## src/rtl/platform_scheduler.sv

```systemverilog
// platform_scheduler: per-frame sweep of the platform table doing the landing test,
// scroll and respawn through a single read port and a single write port.
module platform_scheduler #(
   parameter int NUM_PLAT = 16,
   parameter int SCREEN_H = 480,
   parameter int X_LIMIT  = 400,
   parameter int DOODLE_W = 20,
   parameter int HIT_BAND = 8
)(
   input  logic        Clk,
   input  logic        Reset,
   input  logic        frame_clk,
   input  logic        enable,
   input  logic [9:0]  doodle_x,
   input  logic [9:0]  doodle_y,
   input  logic        doodle_falling,
   input  logic [7:0]  scroll_amt,
   output logic [3:0]  rd_idx,
   input  logic [8:0]  rd_x,
   input  logic [8:0]  rd_y,
   input  logic [8:0]  rd_w,
   output logic        wr_en,
   output logic [3:0]  wr_idx,
   output logic [8:0]  wr_x,
   output logic [8:0]  wr_y,
   output logic        wr_respawn,
   output logic        hit,
   output logic [3:0]  hit_idx,
   output logic [8:0]  hit_y,
   output logic        busy,
   output logic        done,
   output logic [15:0] frame_count,
   output logic        overrun
);
   typedef enum logic [2:0] {IDLE, READ, EVAL, WRITE, DONE} state_t;
   state_t state, state_nx;
   logic [1:0]  rs;
   logic        rst_n;
   logic [2:0]  fs;
   logic        fr_edge, start, last, pending, hflag, hit_now, respawn, resp, fall, fb;
   logic [3:0]  slot, hidx;
   logic [8:0]  hy, lv, lx, px;
   logic [9:0]  dx, dy, ny, nw;
   logic [7:0]  scr;
   logic [15:0] lfsr;

   // reset asserts asynchronously but releases on a clock edge
   always_ff @(posedge Clk or negedge Reset)
      if (!Reset) rs <= '0;
      else rs <= {rs[0], 1'b1};
   assign rst_n = rs[1];

   assign fr_edge = fs[1] & ~fs[2];
   assign start   = state == IDLE && enable && (fr_edge || pending);
   assign last    = slot == 4'(NUM_PLAT - 1);
   assign hit_now = fall && dx + 10'(DOODLE_W) > {1'b0, rd_x} && dx < {1'b0, rd_x} + {1'b0, rd_w}
                    && dy >= {1'b0, rd_y} && dy < {1'b0, rd_y} + 10'(HIT_BAND);
   assign ny      = {1'b0, rd_y} + {2'b0, scr};
   assign nw      = ny - 10'(SCREEN_H);
   assign respawn = ny >= 10'(SCREEN_H);
   assign lv      = lfsr[8:0];
   assign lx      = lv < 9'(X_LIMIT) ? lv : lv - 9'(X_LIMIT);
   assign fb      = lfsr[0] ^ lfsr[2] ^ lfsr[3] ^ lfsr[5];

   assign rd_idx     = slot;
   assign wr_idx     = slot;
   assign wr_en      = state == WRITE;
   assign wr_respawn = wr_en & resp;
   assign busy       = state != IDLE;
   assign done       = state == DONE;
   assign hit        = done & hflag;

   always_comb begin
      state_nx = state;
      case (state)
         IDLE:    state_nx = start ? READ : IDLE;
         READ:    state_nx = EVAL;
         EVAL:    state_nx = WRITE;
         WRITE:   state_nx = last ? DONE : READ;
         default: state_nx = IDLE;
      endcase
   end

   always_ff @(posedge Clk or negedge rst_n) begin
      if (!rst_n) begin
         state <= IDLE;
         fs <= '0;
         pending <= 1'b0;
         overrun <= 1'b0;
         slot <= '0;
         hflag <= 1'b0;
         hidx <= '0;
         hy <= '0;
         hit_idx <= '0;
         hit_y <= '0;
         wr_x <= '0;
         wr_y <= '0;
         resp <= 1'b0;
         scr <= '0;
         dx <= '0;
         dy <= '0;
         fall <= 1'b0;
         frame_count <= '0;
         lfsr <= 16'hACE1;
      end else begin
         state <= state_nx;
         fs <= {fs[1:0], frame_clk};
         if (start) begin
            scr <= scroll_amt;
            dx <= doodle_x;
            dy <= doodle_y;
            fall <= doodle_falling;
            pending <= 1'b0;
            slot <= '0;
            hflag <= 1'b0;
         end else if (!enable) pending <= 1'b0;
         else if (fr_edge && busy) begin
            if (pending) overrun <= 1'b1;
            else pending <= 1'b1;
         end
         if (state == EVAL) begin
            wr_x <= respawn ? lx : rd_x;
            wr_y <= respawn ? nw[8:0] : ny[8:0];
            resp <= respawn;
            if (respawn) lfsr <= {fb, lfsr[15:1]};
            if (hit_now && !hflag) begin
               hflag <= 1'b1;
               hidx <= slot;
               hy <= rd_y;
            end
         end
         if (state == WRITE && !last) slot <= slot + 4'd1;
         if (state == WRITE && last && hflag) begin
            hit_idx <= hidx;
            hit_y <= hy;
         end
         if (done) frame_count <= frame_count + 16'd1;
      end
   end
endmodule

```

## config.mk

```make
export PLATFORM = asap7
export DESIGN_NAME = platform_scheduler
export DESIGN_NICKNAME = d
export VERILOG_FILES = /design/src/rtl/platform_scheduler.sv
export SDC_FILE = /design/constraint.sdc
export NUM_CORES = 1
export LEC_CHECK = 0
export BUFFER_PORTS_ARGS = -buffer_cell BUFx3_ASAP7_75t_R
export CELL_PAD_IN_SITES_DETAIL_PLACEMENT = 0
export CELL_PAD_IN_SITES_GLOBAL_PLACEMENT = 2
export CORE_MARGIN = 0.5
export CORE_UTILIZATION = 30
export CORNER = BC
export CTS_BUF_LIST = BUFx4_ASAP7_75t_R
export DETAILED_ROUTE_END_ITERATION = 8
export HOLD_SLACK_MARGIN = 15.0
export PLACE_DENSITY_LB_ADDON = 0.1
export RECOVER_POWER = 100
export SETUP_SLACK_MARGIN = 10.0
export SLEW_MARGIN = 20
export SYNTH_ARGS = -nofsm -noshare
export SYNTH_HDL_FRONTEND = slang
export SYNTH_SLANG_ARGS = --single-unit
```

## constraint.sdc

```tcl
# times in ps, capacitances in fF
create_clock -name Clk -period 380 [get_ports Clk]
set_input_delay 0 -clock Clk [delete_from_list [all_inputs] [get_ports Clk]]
set_output_delay 0 -clock Clk [all_outputs]
set_load 5 [all_outputs]
```

## asap7_excerpts/config.mk

```make
# Some lines of asap7/config.mk
# A value set with ?= is a default, which the design's own settings replace.
export DONT_USE_CELLS          = *x1p*_ASAP7* *xp*_ASAP7*
export DONT_USE_CELLS          += SDF* ICG*
export IO_PLACER_H             ?= M4
export IO_PLACER_V             ?= M5
export MIN_ROUTING_LAYER       ?= M2
export MIN_CLK_ROUTING_LAYER   ?= M4
export MAX_ROUTING_LAYER       ?= M7
```

## asap7_excerpts/tech.lef

```lef
# Some lines of asap7/lef/asap7_tech_1x_201209.lef
LAYER M1
  TYPE ROUTING ;
  DIRECTION VERTICAL ;
  PITCH 0.036 ;
  WIDTH 0.018 ;
END M1
LAYER M2
  TYPE ROUTING ;
  DIRECTION HORIZONTAL ;
  WIDTH 0.018 ;
  PITCH 0.045 0.036 ;
END M2
LAYER M3
  TYPE ROUTING ;
  DIRECTION VERTICAL ;
  PITCH 0.036 ;
  WIDTH 0.018 ;
END M3
LAYER M4
  TYPE ROUTING ;
  DIRECTION HORIZONTAL ;
  PITCH 0.048 ;
  WIDTH 0.024 ;
END M4
LAYER M5
  TYPE ROUTING ;
  DIRECTION VERTICAL ;
  PITCH 0.048 ;
  WIDTH 0.024 ;
END M5
LAYER M6
  TYPE ROUTING ;
  DIRECTION HORIZONTAL ;
  PITCH 0.064 ;
  WIDTH 0.032 ;
END M6
LAYER M7
  TYPE ROUTING ;
  DIRECTION VERTICAL ;
  PITCH 0.064 ;
  WIDTH 0.032 ;
  TYPE ROUTING ;
  DIRECTION VERTICAL ;
END M7
# Some lines of asap7/lef/asap7sc7p5t_28_R_1x_220121a.lef
SITE asap7sc7p5t
  CLASS CORE ;
  SIZE 0.054 BY 0.270 ;
END asap7sc7p5t
```

## asap7_excerpts/setRC.tcl

```tcl
# Some lines of asap7/setRC.tcl
# Resistance in kohm and capacitance in fF, per um of wire. Final timing uses extracted values instead.
set_layer_rc -layer M2 -resistance 4.62311E-02 -capacitance 1.84542E-01
set_layer_rc -layer M3 -resistance 3.63251E-02 -capacitance 1.53955E-01
set_layer_rc -layer M4 -resistance 2.03083E-02 -capacitance 1.89434E-01
set_layer_rc -layer M5 -resistance 1.93005E-02 -capacitance 1.71593E-01
set_layer_rc -layer M6 -resistance 1.18619E-02 -capacitance 1.76146E-01
set_layer_rc -layer M7 -resistance 1.25311E-02 -capacitance 1.47030E-01
set_wire_rc -signal -resistance 3.23151E-02 -capacitance 1.73323E-01
set_wire_rc -clock -resistance 5.13971E-02 -capacitance 1.44549E-01
```

## asap7_excerpts/cells.lib

```liberty
/* Parts of the Liberty data used for synthesis and timing (excerpt, values as in the source).
   Cells: for some kinds of gate, the type with the most instances after synthesis (run 1). Some
   cells of the worst setup path after layout (run 1) are included. Some of that path's arcs have
   their delay table, in full. Where several tables fit an arc's edges, the slowest sets its delay;
   tables that set no delay on this path are left out. The other tables are samples, cut to their
   first index points. Units and nominal conditions, the same in each file, are given once.
   Everything else is left out. */
/* asap7/lib/NLDM/asap7sc7p5t_AO_RVT_FF_nldm_211120.lib.gz */
library (asap7sc7p5t_AO_RVT_FF_nldm_211120) {
  delay_model : table_lookup;
  capacitive_load_unit (1,ff);
  leakage_power_unit : "1pW";
  time_unit : "1ps";
  voltage_unit : "1V";
  input_threshold_pct_fall : 50;
  input_threshold_pct_rise : 50;
  nom_temperature : 0;
  nom_voltage : 0.77;
  output_threshold_pct_fall : 50;
  output_threshold_pct_rise : 50;
  slew_lower_threshold_pct_fall : 10;
  slew_lower_threshold_pct_rise : 10;
  slew_upper_threshold_pct_fall : 90;
  slew_upper_threshold_pct_rise : 90;
  operating_conditions (PVT_0P77V_0C) {
    process : 1;
    temperature : 0;
    voltage : 0.77;
  }
  lu_table_template (delay_template_7x7_x1) {
    variable_1 : input_net_transition;
    variable_2 : total_output_net_capacitance;
  }
  power_lut_template (power_template_7x7_x1) {
    variable_1 : input_transition_time;
    variable_2 : total_output_net_capacitance;
  }
  cell (AO21x1_ASAP7_75t_R) {
    area : 0.08748;
    leakage_power () {
      value : 82.0151;
    }
    pin (Y) {
      direction : output;
      function : "(A1 * A2) + (B)";
      internal_power () {
        related_pin : "B";
        when : "(!A1 * !A2)";
        rise_power (power_template_7x7_x1) {
          index_1 ("5, 10");
          index_2 ("0.72, 1.44, 2.88");
          values ( \
            "0.124563, 0.130423, 0.135505", \
            "0.118582, 0.123404, 0.128664" \
          );
        }
      }
    }
    pin (A1) {
      direction : input;
      capacitance : 0.620008;
    }
    pin (A2) {
      direction : input;
      capacitance : 0.634173;
    }
    pin (B) {
      direction : input;
      capacitance : 0.634463;
    }
  }
  cell (AOI221x1_ASAP7_75t_R) {
    area : 0.20412;
    pin (Y) {
      direction : output;
      function : "(!A1 * !B1 * !C) + (!A1 * !B2 * !C) + (!A2 * !B1 * !C) + (!A2 * !B2 * !C)";
      timing () {
        related_pin : "C";
        timing_sense : negative_unate;
        timing_type : combinational;
        when : "(A1 * !A2 * B1 * !B2)";
        cell_fall (delay_template_7x7_x1) {
          index_1 ("5, 10, 20, 40, 80, 160, 320");
          index_2 ("0.72, 1.44, 2.88, 5.76, 11.52, 23.04, 46.08");
          values ( \
            "7.80183, 10.5871, 15.8759, 26.0051, 46.0131, 85.9226, 165.693", \
            "9.27214, 11.9949, 17.3485, 27.5456, 47.57, 87.4421, 167.377", \
            "11.736, 15.0718, 20.4388, 30.5601, 50.5855, 90.5598, 170.382", \
            "15.2592, 19.4456, 26.2337, 37.0183, 57.06, 96.8758, 176.699", \
            "20.0515, 25.4219, 34.2413, 48.1255, 70.1007, 109.753, 189.504", \
            "26.747, 33.5841, 44.8231, 63.1173, 91.9742, 136.433, 215.656", \
            "36.2185, 45.1257, 59.9953, 83.5099, 121.421, 179.333, 268.502" \
          );
        }
      }
    }
    pin (A1) {
      direction : input;
      capacitance : 0.975663;
    }
    pin (A2) {
      direction : input;
      capacitance : 0.929709;
    }
    pin (B1) {
      direction : input;
      capacitance : 0.978058;
    }
    pin (B2) {
      direction : input;
      capacitance : 0.937198;
    }
    pin (C) {
      direction : input;
      capacitance : 0.953341;
    }
  }
}
/* asap7/lib/NLDM/asap7sc7p5t_INVBUF_RVT_FF_nldm_220122.lib.gz */
library (asap7sc7p5t_INVBUF_RVT_FF_nldm_211120) {
  cell (INVx1_ASAP7_75t_R) {
    area : 0.04374;
    leakage_power () {
      value : 32.6162;
    }
    pin (Y) {
      direction : output;
      function : "!A";
    }
    pin (A) {
      direction : input;
      capacitance : 0.683716;
    }
  }
}
/* asap7/lib/NLDM/asap7sc7p5t_SIMPLE_RVT_FF_nldm_211120.lib.gz */
library (asap7sc7p5t_SIMPLE_RVT_FF_nldm_250407) {
  lu_table_template (delay_template_7x7) {
    variable_1 : input_net_transition;
    variable_2 : total_output_net_capacitance;
  }
  cell (AND2x2_ASAP7_75t_R) {
    area : 0.08748;
    pin (Y) {
      direction : output;
      function : "(A * B)";
      timing () {
        related_pin : "B";
        timing_sense : positive_unate;
        timing_type : combinational;
        cell_fall (delay_template_7x7) {
          index_1 ("5, 10, 20, 40, 80, 160, 320");
          index_2 ("1.44, 2.88, 5.76, 11.52, 23.04, 46.08, 92.16");
          values ( \
            "13.9294, 16.1726, 19.993, 26.9498, 40.448, 67.2566, 120.767", \
            "15.5715, 17.8149, 21.6388, 28.6146, 42.1023, 68.8939, 122.448", \
            "18.7696, 20.9977, 24.8384, 31.8057, 45.2973, 72.1149, 125.675", \
            "23.5796, 25.9486, 29.8863, 36.932, 50.426, 77.243, 130.764", \
            "30.38, 32.9329, 37.0757, 44.2087, 57.7727, 84.57, 138.107", \
            "40.1348, 43.0062, 47.404, 54.7516, 68.3536, 95.1079, 148.678", \
            "54.5025, 57.6843, 62.6229, 70.5026, 84.3015, 110.899, 164.382" \
          );
        }
      }
    }
    pin (A) {
      direction : input;
      capacitance : 0.565527;
    }
    pin (B) {
      direction : input;
      capacitance : 0.577011;
    }
  }
  cell (MAJx2_ASAP7_75t_R) {
    area : 0.13122;
    pin (Y) {
      direction : output;
      function : "(A * B) + (A * C) + (B * C)";
      timing () {
        related_pin : "C";
        timing_sense : positive_unate;
        timing_type : combinational;
        when : "(A * !B)";
        cell_rise (delay_template_7x7) {
          index_1 ("5, 10, 20, 40, 80, 160, 320");
          index_2 ("1.44, 2.88, 5.76, 11.52, 23.04, 46.08, 92.16");
          values ( \
            "17.1537, 19.7419, 24.1581, 32.1533, 47.51, 77.9558, 138.705", \
            "18.2485, 20.8352, 25.2554, 33.2554, 48.6157, 79.0622, 139.815", \
            "20.1717, 22.7621, 27.18, 35.1827, 50.5486, 80.9877, 141.749", \
            "23.0946, 25.7364, 30.2163, 38.2822, 53.6787, 84.1276, 144.905", \
            "27.2113, 29.942, 34.5037, 42.6272, 58.0876, 88.5768, 149.359", \
            "32.2836, 35.1887, 39.9032, 48.157, 63.6137, 94.1578, 154.992", \
            "38.1136, 41.3925, 46.5212, 54.9882, 70.6203, 101.191, 162.034" \
          );
        }
      }
    }
    pin (A) {
      direction : input;
      capacitance : 0.660089;
    }
    pin (B) {
      direction : input;
      capacitance : 1.2507;
    }
    pin (C) {
      direction : input;
      capacitance : 1.07706;
    }
  }
}
/* asap7/lib/NLDM/asap7sc7p5t_SEQ_RVT_FF_nldm_220123.lib */
library (asap7sc7p5t_SEQ_RVT_FF_nldm_220123) {
  power_lut_template (passive_power_template_7x1) {
    variable_1 : input_transition_time;
  }
  cell (DFFASRHQNx1_ASAP7_75t_R) {
    area : 0.37908;
    leakage_power () {
      value : 190.671;
    }
    pin (QN) {
      direction : output;
      function : "IQN";
    }
    pin (CLK) {
      direction : input;
      capacitance : 0.503152;
      internal_power () {
        when : "(!D * !RESETN * !SETN * !QN)";
        rise_power (passive_power_template_7x1) {
          index_1 ("5, 10");
          values ( \
            "0.3345, 0.32966" \
          );
        }
      }
    }
    pin (D) {
      direction : input;
      capacitance : 0.623429;
    }
    pin (RESETN) {
      direction : input;
      capacitance : 0.802909;
    }
    pin (SETN) {
      direction : input;
      capacitance : 1.16446;
    }
    ff (IQN,IQNN) {
      clear : "!SETN";
      clocked_on : "CLK";
      next_state : "!D";
      preset : "!RESETN";
    }
  }
}
```

Word-level counts from Yosys, hierarchy flattened
Index checks and enable logic that the tools add are counted.

operators by class
  add/subtract/negate cells = 8
  $lt $le $gt $ge = 6
  equality and inequality tests = 6
  muxes and demuxes = 14
  bitwise operators = 8
  reductions and logical operators = 20

operators with widths
  kind                                                                                  number
  9-bit two-way mux                                                                     3
  10-bit less-than comparator                                                           2
  9-bit subtractor, second input constant                                               2
  16-bit by 1-bit adder with 16-bit output, second input constant                       1
  3-bit one-hot mux with 4 select lines                                                 1
  1-bit logical AND                                                                     11
  10-bit by 5-bit adder with 10-bit output, second input constant                       1
  9-bit by 4-bit adder with 10-bit output, second input constant                        1
  9-bit by 8-bit adder with 10-bit output                                               1
  9-bit by 9-bit adder with 10-bit output                                               1
  10-bit by 9-bit greater-or-equal comparator with 1-bit output                         1
  10-bit by 9-bit greater-or-equal comparator with 1-bit output, second input constant  1
  10-bit by 9-bit greater-than comparator with 1-bit output                             1
  9-bit less-than comparator, second input constant                                     1
  4-bit two-way mux                                                                     2
  1-bit two-way mux                                                                     7
  3-bit by 2-bit == test with 1-bit output, second input constant                       2
  4-bit by 1-bit adder with 4-bit output, second input constant                         1
  4-bit == test, second input constant                                                  1
  2-bit AND reduction                                                                   2
  4-bit AND reduction                                                                   1
  1-bit AND                                                                             3
  3-bit by 1-bit == test with 1-bit output, second input constant                       1
  3-bit == test, second input constant                                                  1
  other kinds (9)                                                                       13

word-level totals
  register bits = 121

Depth between registers and ports, before layout
Gate-level depths: netlist (run 1).

  word-level depth = 9
  depth in mapped cells = 16
  mapped depth without buffers = 15

Worst setup path after synthesis (run 1)
Ideal clock, no wire load.

  path type = flip-flop to flip-flop
  from = reg scr[0]
  to = reg lfsr[10]
  library setup time = 15.2 ps
  data arrival time = 406.2 ps
  data required time = 364.8 ps
  path slack = -41.4 ps
  cell stages (with the launch flop) = 16
  buffers on the path = 1
  clock period less this slack = 421.4 ps
  path through = DFFASRHQNx1 INVx1 AND2x2 FAx1 INVx1 MAJx2 MAJx2 FAx1 MAJx2 MAJx2 FAx1 AND3x1 MAJx2 NAND2x1 BUFx2 AOI21x1

on the way
  word-level cells in the longest chain between the ends = 3

ends and longest elaborated chain
  what                                                           line  source
  start, declared                                                44    logic [7:0] scr;
  start signal, assigned                                         109   scr <= scroll_amt;
  9-bit by 8-bit adder with 10-bit output                        58    assign ny = {1'b0, rd_y} + {2'b0, scr};
  10-bit by 9-bit greater-or-equal comparator with 1-bit output  60    assign respawn = ny >= 10'(SCREEN_H);
  2-bit AND reduction (no line)                                  -
  end signal, assigned                                           125   if (respawn) lfsr <= {fb, lfsr[15:1]};
  end, declared                                                  45    logic [15:0] lfsr;

Every way passes these cells.
A chain may end at the register's enable or synchronous reset.

Final worst setup path (run 1)
  from = reg scr[0]
  to = reg wr_x[2]

on the way
  word-level cells in the longest chain between the ends = 3

ends and longest elaborated chain
  what                                                           line  source
  9-bit by 8-bit adder with 10-bit output                        58
  10-bit by 9-bit greater-or-equal comparator with 1-bit output  60
  9-bit two-way mux                                              122   wr_x <= respawn ? lx : rd_x;
  end signal, assigned                                           122
  end, declared                                                  24    output logic [8:0] wr_x,

Every way passes these cells.

Cells and area after synthesis (run 1), for the excerpt's cell types
instances and area
  cell type                      number  total area (µm²)
  DFFASRHQNx1                    121     45.869
  INVx1                          112     4.899
  AO21x1                         62      5.424
  AND2x2                         53      4.636
  MAJx2                          16      2.100
  AOI221x1                       10      2.041
  types not in the excerpt (35)  376     41.480
  total                          750     106.449

Slew, load and delay along the final worst setup path (run 1)
Extracted parasitics: loads include the wires, and delays are computed at the effective capacitance, not at the whole load.

launch
  path type = flip-flop to flip-flop
  launch clock arrival = 56.0 ps

arcs
  cell type    pins       edges         wire delay to the input (ps)  input transition (ps)  output load (fF)  arc delay (ps)  output arrival (ps)
  DFFASRHQNx1  CLK to QN  rise to rise  0.0                           16.1                   1.44              43.6            99.6
  INVx1        A to Y     rise to fall  0.1                           18.3                   1.35              9.4             109.1
  AND2x2       B to Y     fall to fall  0.1                           11.3                   2.09              16.9            126.1
  FAx1         A to CON   fall to rise  0.1                           9.0                    1.36              18.5            144.8
  INVx1        A to Y     rise to fall  0.1                           31.2                   1.15              10.4            155.2
  MAJx2        C to Y     fall to fall  0.1                           12.8                   0.81              20.4            175.7
  MAJx2        A to Y     fall to fall  0.1                           7.1                    2.53              21.2            197.0
  FAx1         CI to CON  fall to rise  0.2                           11.8                   2.26              23.6            220.8
  MAJx2        C to Y     rise to rise  0.1                           41.4                   0.87              22.2            243.2
  MAJx2        A to Y     rise to rise  0.1                           7.7                    2.21              18.9            262.1
  FAx1         A to CON   rise to fall  0.2                           11.9                   1.96              17.9            280.1
  FAx1         CON to SN  fall to rise  0.0                           31.3                   1.38              18.6            298.7
  AND3x1       B to Y     rise to rise  0.1                           36.9                   1.36              24.2            323.0
  MAJx2        A to Y     rise to rise  0.1                           13.3                   7.97              28.5            351.6
  BUFx6f       A to Y     rise to rise  1.5                           30.2                   6.77              18.7            371.9
  AND3x1       C to Y     rise to rise  1.6                           12.3                   2.35              23.4            396.9
  AOI221x1     C to Y     rise to fall  0.1                           20.0                   0.69              11.6            408.6

at the end point
  data arrival time = 408.6 ps
  data required time = 427.1 ps
  path slack = 18.5 ps

==> run summary, run 1 <==
Max clock buf depth -> 2
Clock Skew -> 3.99 ps
I/O pin cnt -> 121
Max Clk Rate -> 2770 MHz
Launch point of the worst path -> scr[0]
Hold Path Stages -> 7
Hold Startpoint -> rd_x[5]
Total core area -> 350 um^2
Status -> finished, final reports clean
Post-Syn Area -> 106 um^2
Worst reg2reg path startpoint -> scr[0]
Initial DRT Pass Iterations -> 3
Worst EP required -> 427 ps
Die Ht -> 19.8 um
Starting Density -> 30.4%
WL per Instance -> 1.84 um
First-pass GRT wire length -> 4050 um
Net count reported at finish -> 1,323
Mapped Avg Cell Area -> 0.142 um^2
Post-route minimum period -> 361 ps
Yosys reg bits -> 121
Placed wire-length estimate -> 1750 um
# placed instances -> 1,101
Max incr delay on CP -> 44 ps
Synth cell count leaders -> DFFASRHQNx1, INVx1, AO21x1
Post-layout power -> 2690 uW
Clock Root Buffer -> BUFx4
Post-Synthesis Cells -> 750
Least-Margin Pin Slew -> 144 ps
WL final -> 2600 um
Max_slew headroom -> 55.1%
Total clock sinks -> 121
ANT cells -> 0
Fraction of layout cells with a size suffix above 1 -> 50.4%
R2R depth -> 15
Slowest CP cell -> DFFASRHQNx1
Ys Warns -> 1
Crit end category -> flip-flop
Count of input and output buffers -> 120
Delay-heaviest family, CP -> adder cells
Area share of the largest cell type after synthesis -> 43.1%
Final hold vios -> 0
Peak supply drop -> 4440 uV
Synth async-reset ratio -> 100%
WP data arrival -> 409 ps
Worst-path cell chain -> INVx1, AND2x2, FAx1, INVx1, MAJx2, MAJx2, FAx1, MAJx2, MAJx2, FAx1, AND3x1, MAJx2, BUFx6f, AND3x1, AOI221x1
Synth area leaders -> DFFASRHQNx1, XNOR2x2, AO21x1, INVx1, AND2x2
Clk slew on worst S/H paths -> 16 ps
Startpoint Class -> flip-flop
Post-synth top flop -> DFFASRHQNx1
CTS tree -> built
Die width -> 19.8 um
Htree depth -> 4
GRT overflow -> 0
Most frequent cell on the critical path -> MAJx2
Vias in the first global route -> 7,904
CTS Buf Count -> 17
Wire length on M2 -> 1070 um
DR WL M4 -> 131 um
Full die area -> 393 um^2
LEAKAGE -> 0.0804 uW
Worst path buffer plus inverter count -> 3
DRC -> 0
Post-synth cell types -> 41
Clk Latency, worst-skew pair -> 57 ps
Rows -> 69
Fin. max-slew vios -> 0
Detail Route Antenna Nets -> 0
WHS -> 20.3 ps
Via count -> 8,631
Pwr Density -> 18,300 nW/um^2
Largest net degree at the start of global routing -> 70
Final instance count without filler cells -> 1,409
RSZ-0062 raised after global routing -> true
CP Depth -> 15
Sequential cell area fraction in the yosys report -> 43.1%
Starting DRT DRC Count -> 98
Worst min path class -> primary input to flip-flop
Critical path type -> flip-flop to flip-flop
P&R area growth vs syn -> 37.9%
Vias per Instance -> 6.13
Total GRT Usage -> 8.30%
Final period util -> 95.1%
Max-cap violations -> 0
Final setup fails -> 0
Count leader, synth -> DFFASRHQNx1
M3 Wirelength -> 1340 um
Max FO, Critical Path -> 8
Gpl congestion -> 0.537
Leading area contributor after synthesis -> DFFASRHQNx1
-- layer usage --
layer	track usage [%]	part of all wire (%)	vias up
M3	17.2	51	294
M6	0	0	0
M1	-	-	3408
M2	18.9	41	4849
M4	2.25	5.0	80
M5	2.02	2.2	0
M7	0	0	-
-- repair_timing --
action | 4_1_cts | 5_1_grt
gates cloned | 2 | 0
setup buffers | 3 | 5
hold buffers | 229 | 35
endpoints found under the setup margin | 18 | 27
pin swaps | 2 | 4
gates resized for setup | 2 | 4
endpoints found under the hold margin | 64 | 23
-- cell families (layout without fill, tap and decap cells) --
logic type	after synthesis	in the layout	synth area share, %
AOI/OAI and AO/OA	200	200	22.3
other	1	122	0.0411
DFF	121	121	43.1
and+or+nand+nor	206	206	17.4
buffers and inverters	158	558	7.74
adders and majority gates	21	21	2.93
xor gates and xnor gates	43	43	6.49
-- flip-flops by register name, summed over array words and instances (netlist names), 9 cells and up --
name and flops:
frame_count 16, lfsr 16, dx 10, dy 10, hit_y 9, hy 9
wr_x 9, wr_y 9
-- path summary, 6_finish.rpt --
| kind | endpoint | slack (ps) |
|---|---|---|
| max | wr_x[2] | 19 |
| min | wr_x[5] | 20 |
| max reg2reg | wr_x[2] | 19 |
| min reg2reg | rs[1] | 31 |
| max in group asynchronous | lfsr[0] | 167 |
| min in group asynchronous | rs[0] | 26 |
-- tightest hold or removal path, stage by stage --
cell and delay (ps):
BUFx2 10, BUFx3 16, BUFx2 16, INVx1 7, BUFx2 13, AND2x2 14
AOI221x1 10
-- per-stage QoR --
stage	worst slack (ps)	setup TNS [ps]	utilization [%]	cell area, um^2
global route	4.29	0	41.9	147
floorplan	-15.0	-208	-	112
finish	18.5	0	41.9	147
global placement	10.6	0	35.6	125
detailed placement	8.97	0	35.6	125
CTS	10.4	0	41.4	145
-- cells in the final DEF (no fill, tap or decap), types with 33 or more instances in the layout --
cell type | Yosys | routed
AND2x2 | 53 | 53
AND3x1 | 39 | 39
AO21x1 | 62 | 62
BUFx2 | 43 | 339
BUFx3 | 1 | 69
DFFASRHQNx1 | 121 | 121
INVx1 | 112 | 111
NOR2x1 | 43 | 43
OA21x2 | 33 | 33
TIEHIx1 | 1 | 122
XNOR2x2 | 36 | 36
-- cell type report --
type	instances	area, um^2
repair buffers	412	31.3
clock buffers	21	2.14
tie cells	122	5.34
fillers	1918	203
multi-input cells	470	52.4
flip-flops and latches	121	45.9
well taps	138	4.02
inverters	114	5.03
clock inverters	11	0.714
-- power by group --
group / switching, uW / internal (uW)
clock: 187 / 142
combinational: 723 / 785
sequential: 181 / 670
total: 1090 / 1600
Note: power is estimated with default switching activity, not from simulation.
==> run 2, diff against run 1 <==
Settings changed: CELL_PAD_IN_SITES_DETAIL_PLACEMENT 0 to default, CELL_PAD_IN_SITES_GLOBAL_PLACEMENT 2 to default, PLACE_DENSITY_LB_ADDON 0.1 to default, RECOVER_POWER 100 to default.
==> run summary, run 2 (synthesized netlist as in run 1, its figures left out) <==
Via count -> 8,669
Fin. max-slew vios -> 0
Clk slew on worst S/H paths -> 18 ps
Worst reg2reg path startpoint -> scr[0]
Max-cap violations -> 0
I/O pin cnt -> 121
Internal reg-to-reg setup slack -> 15 ps
Clock Skew -> 4.14 ps
Post-route minimum period -> 365 ps
CTS Buf Count -> 17
First-pass GRT wire length -> 3880 um
Multi-input logic area -> 52.4 um^2
Worst Hold End -> hy[5]
ANT cells -> 0
# placed instances -> 1,100
Hold Path Stages -> 6
Top flop regs -> frame_count (16), lfsr (16)
Final setup fails -> 0
Worst min path class -> primary input to flip-flop
Status -> finished, final reports clean
Area after DPL -> 125 um^2
Starting DRT DRC Count -> 155
WHS -> 15.9 ps
Max_slew headroom -> 60.7%
Most common cell after layout, fill and taps aside -> BUFx2
LEAKAGE -> 0.0820 uW
Full die area -> 393 um^2
Critical path type -> flip-flop to flip-flop
Clock Root Buffer -> BUFx4
Total core area -> 350 um^2
GRT overflow -> 0
Starting Density -> 30.4%
Total GRT Usage -> 7.68%
RSZ-0062 raised after global routing -> true
Crit end category -> flip-flop
WL per Instance -> 1.75 um
CTS tree -> built
Dpl ws -> 6.96 ps
Htree depth -> 4
Detail Route Antenna Nets -> 0
WL final -> 2440 um
Fillers -> 1,811
Final instance count without filler cells -> 1,394
Pwr Density -> 18,500 nW/um^2
DRC -> 0
Max clock buf depth -> 2
M3 Wirelength -> 1220 um
Max Clk Rate -> 2740 MHz
Hold Startpoint -> rd_y[5]
Final worst setup slack -> 14.6 ps
Worst EP required -> 421 ps
Wire length on M2 -> 1000 um
Finished Cell Area -> 147 um^2
Least-Margin Pin Slew -> 126 ps
Max FO, Critical Path -> 8
Peak supply drop -> 5210 uV
WP data arrival -> 407 ps
Net count reported at finish -> 1,308
DR WL M4 -> 160 um
Die width -> 19.8 um
Initial DRT Pass Iterations -> 4
R2R depth -> 16
Largest net degree at the start of global routing -> 45
P&R area growth vs syn -> 38.0%
Placed wire-length estimate -> 1680 um
Register area -> 45.9 um^2
Vias per Instance -> 6.22
Vias in the first global route -> 8,052
Die Ht -> 19.8 um
Final period util -> 96.2%
RR Endpoint -> lfsr[3]
Count of input and output buffers -> 120
Fraction of layout cells with a size suffix above 1 -> 50.1%
Rows -> 69
Startpoint Class -> flip-flop
Total clock sinks -> 121
Most frequent cells in the layout -> BUFx2, BUFx3, TIEHIx1
Final hold vios -> 0
Post-layout power -> 2710 uW
Clk Latency, worst-skew pair -> 56 ps
Gpl congestion -> 0.540
## run 2: worst max-delay path: stages (launching register included)
cell and delay, ps:
DFFASRHQNx1 46, INVx1 10, AND2x2 17, FAx1 19
INVx1 11, MAJx2 20, MAJx2 21, FAx1 22
MAJx2 22, MAJx2 18, FAx1 36, AND3x1 23
MAJx2 24, BUFx6f 16, BUFx6f 14, AO21x1 14
OA21x2 16
## run 2: through the flow
step	TNS, ps	util, %
floorplan	-208	-
global placement	0	35.6
detailed placement	0	35.6
CTS	0	41.2
global route	0	42.0
finish	0	42.0
## run 2: power breakdown
part	internal (uW)	switching (uW)
sequential	669	183
combinational	809	713
clock	129	212
## run 2: worst max path at each step
stage / to / startpoint
2_1_floorplan: wr_x[1] / scr[0]
3_3_place_gp: wr_x[6] / scr[0]
3_5_place_dp: wr_x[6] / scr[0]
4_1_cts: wr_x[6] / scr[0]
5_1_grt: lfsr[3] / scr[0]
6_report: lfsr[3] / scr[0]
## run 2: area by class of cell
cell class,instances,area share [%]
clock buffers,17,1.18
clock inverters,15,0.854
inverters,114,3.43
multi-input cells,470,35.7
flip-flops and latches,121,31.2
well taps,138,2.74
tie cells,122,3.63
repair buffers,397,21.3
## run 2: routing by layer
metal / vias up / track usage, % / share of wire, %
M5: 0 / 1.56 / 2.2
M7: - / 0 / 0
M2: 4860 / 18.0 / 41
M1: 3379 / - / -
M6: 0 / 0 / 0
M3: 366 / 16.0 / 50
M4: 64 / 1.90 / 6.6
## run 2: repair_timing
action / CTS / global route
hold endpoints to repair: 67 / 19
pin swaps: 1 / 8
setup buffers: 1 / 6
hold buffers: 227 / 29
resized for setup: 2 / 3
endpoints found under the setup margin: 10 / 22
==> run 3, diff against run 2 <==
Settings changed: CORE_MARGIN 0.5 to default.
==> run summary, run 3 (synthesized netlist as in run 1, its figures left out) <==
Total core area -> 350 um^2
Total clock sinks -> 121
Max FO, Critical Path -> 9
Rows -> 69
Crit end category -> flip-flop
Vias in the first global route -> 7,956
Least-Margin Pin Slew -> 164 ps
Gpl congestion -> 0.544
I/O pin cnt -> 121
Top flop regs -> frame_count (16), lfsr (16)
Count of input and output buffers -> 120
Max clock buf depth -> 2
Post-route minimum period -> 366 ps
Max-cap violations -> 0
ANT cells -> 0
Full die area -> 434 um^2
Fillers -> 1,796
Final worst setup slack -> 14.2 ps
Detail Route Antenna Nets -> 0
RSZ-0062 raised after global routing -> true
DRC -> 0
Most frequent cells in the layout -> BUFx2, BUFx3, TIEHIx1
WL per Instance -> 1.79 um
Most common cell after layout, fill and taps aside -> BUFx2
Max Clk Rate -> 2730 MHz
Critical path type -> flip-flop to flip-flop
CTS Buf Count -> 17
Fin. max-slew vios -> 0
Final period util -> 96.3%
Total GRT Usage -> 7.01%
P&R area growth vs syn -> 38.4%
Final setup fails -> 0
R2R depth -> 16
Die Ht -> 20.8 um
Die width -> 20.8 um
Starting Density -> 30.4%
Final setup TNS -> 0 ps
Max_slew headroom -> 48.9%
Via count -> 8,695
Clk slew on worst S/H paths -> 19 ps
Clk Latency, worst-skew pair -> 56 ps
WL final -> 2510 um
Worst min path class -> primary input to flip-flop
Dpl ws -> 3.51 ps
First-pass GRT wire length -> 3930 um
GRT overflow -> 0
Fraction of layout cells with a size suffix above 1 -> 50.2%
LEAKAGE -> 0.0828 uW
Initial DRT Pass Iterations -> 4
Hold Path Stages -> 7
Clock Root Buffer -> BUFx4
Htree depth -> 4
Worst EP required -> 422 ps
Final hold vios -> 0
Vias per Instance -> 6.21
Starting DRT DRC Count -> 163
Status -> finished, final reports clean
Peak supply drop -> 5060 uV
Placed wire-length estimate -> 1740 um
Clock Skew -> 4.57 ps
CTS tree -> built
WP data arrival -> 408 ps
Startpoint Class -> flip-flop
Largest net degree at the start of global routing -> 59
Pwr Density -> 18,400 nW/um^2
Net count reported at finish -> 1,314
-- run 3: path summary, 6_finish.rpt --
check | start | slack, ps | end
hold / removal | rd_x[6] | 16 | wr_x[6]
hold reg to reg | rs[0] | 32 | rs[1]
setup reg to reg | scr[0] | 14 | lfsr[7]
setup / recovery | scr[0] | 14 | lfsr[7]
max in group asynchronous | rs[1] | 237 | frame_count[0]
min in group asynchronous | Reset | 26 | rs[0]
-- run 3: final cells by class --
class | count | area, um^2 | area share (%)
Tie cell | 122 | 5.34 | 3.62
Multi-Input combinational cell | 470 | 52.4 | 35.5
Timing Repair Buffer | 403 | 31.9 | 21.6
Inverter | 114 | 5.04 | 3.42
Clock buffer | 17 | 1.74 | 1.18
Sequential cell | 121 | 45.9 | 31.1
Tap cell | 138 | 4.02 | 2.73
Clock inverter | 15 | 1.08 | 0.732
-- run 3: layer usage --
| metal | routed length (um) | GRT usage, % |
|---|---|---|
| M7 | 0 | 0 |
| M6 | 0 | 0 |
| M5 | 47 | 1.37 |
| M4 | 182 | 2.16 |
| M3 | 1260 | 14.4 |
| M2 | 1020 | 16.2 |
-- run 3: report_power, final --
part           leakage (uW)  total [uW]  internal, uW  switching, uW
logic                0.0666        1540           815            723
clock network       0.00201         325           124            201
registers            0.0142         849           669            180
total                0.0828        2710          1610           1100
-- run 3: worst max-delay path, stage by stage, from the launching register on --
cell and delay, ps:
DFFASRHQNx1 44, INVx1 10, AND2x2 16, FAx1 19
INVx1 11, MAJx2 20, MAJx2 22, FAx1 23
BUFx3 19, BUFx3 12, XNOR2x2 20, XNOR2x2 32
AND3x1 16, MAJx2 26, NAND2x2 22, BUFx3 21
OA21x2 15
-- run 3: what timing repair did --
action	CTS	global route
endpoints found under the setup margin	13	27
setup buffers	2	7
pin swaps	2	4
gates resized for setup	2	6
hold buffers	229	30
cloned	0	2
endpoints found under the hold margin	68	21
-- run 3: per-stage QoR --
stage | hold slack (ps) | util, % | cell area [um^2] | total power [uW] | cells
after floorplan | -16.9 | - | 112 | 1990 | 871
after global placement | -7.65 | 35.6 | 125 | 2210 | 1099
after detailed placement | -7.62 | 35.6 | 125 | 2220 | 1099
after CTS | -9.32 | 41.2 | 144 | 2680 | 1362
after global routing | 15.1 | 42.1 | 147 | 2810 | 1400
final | 16.0 | 42.1 | 147 | 2710 | 1400
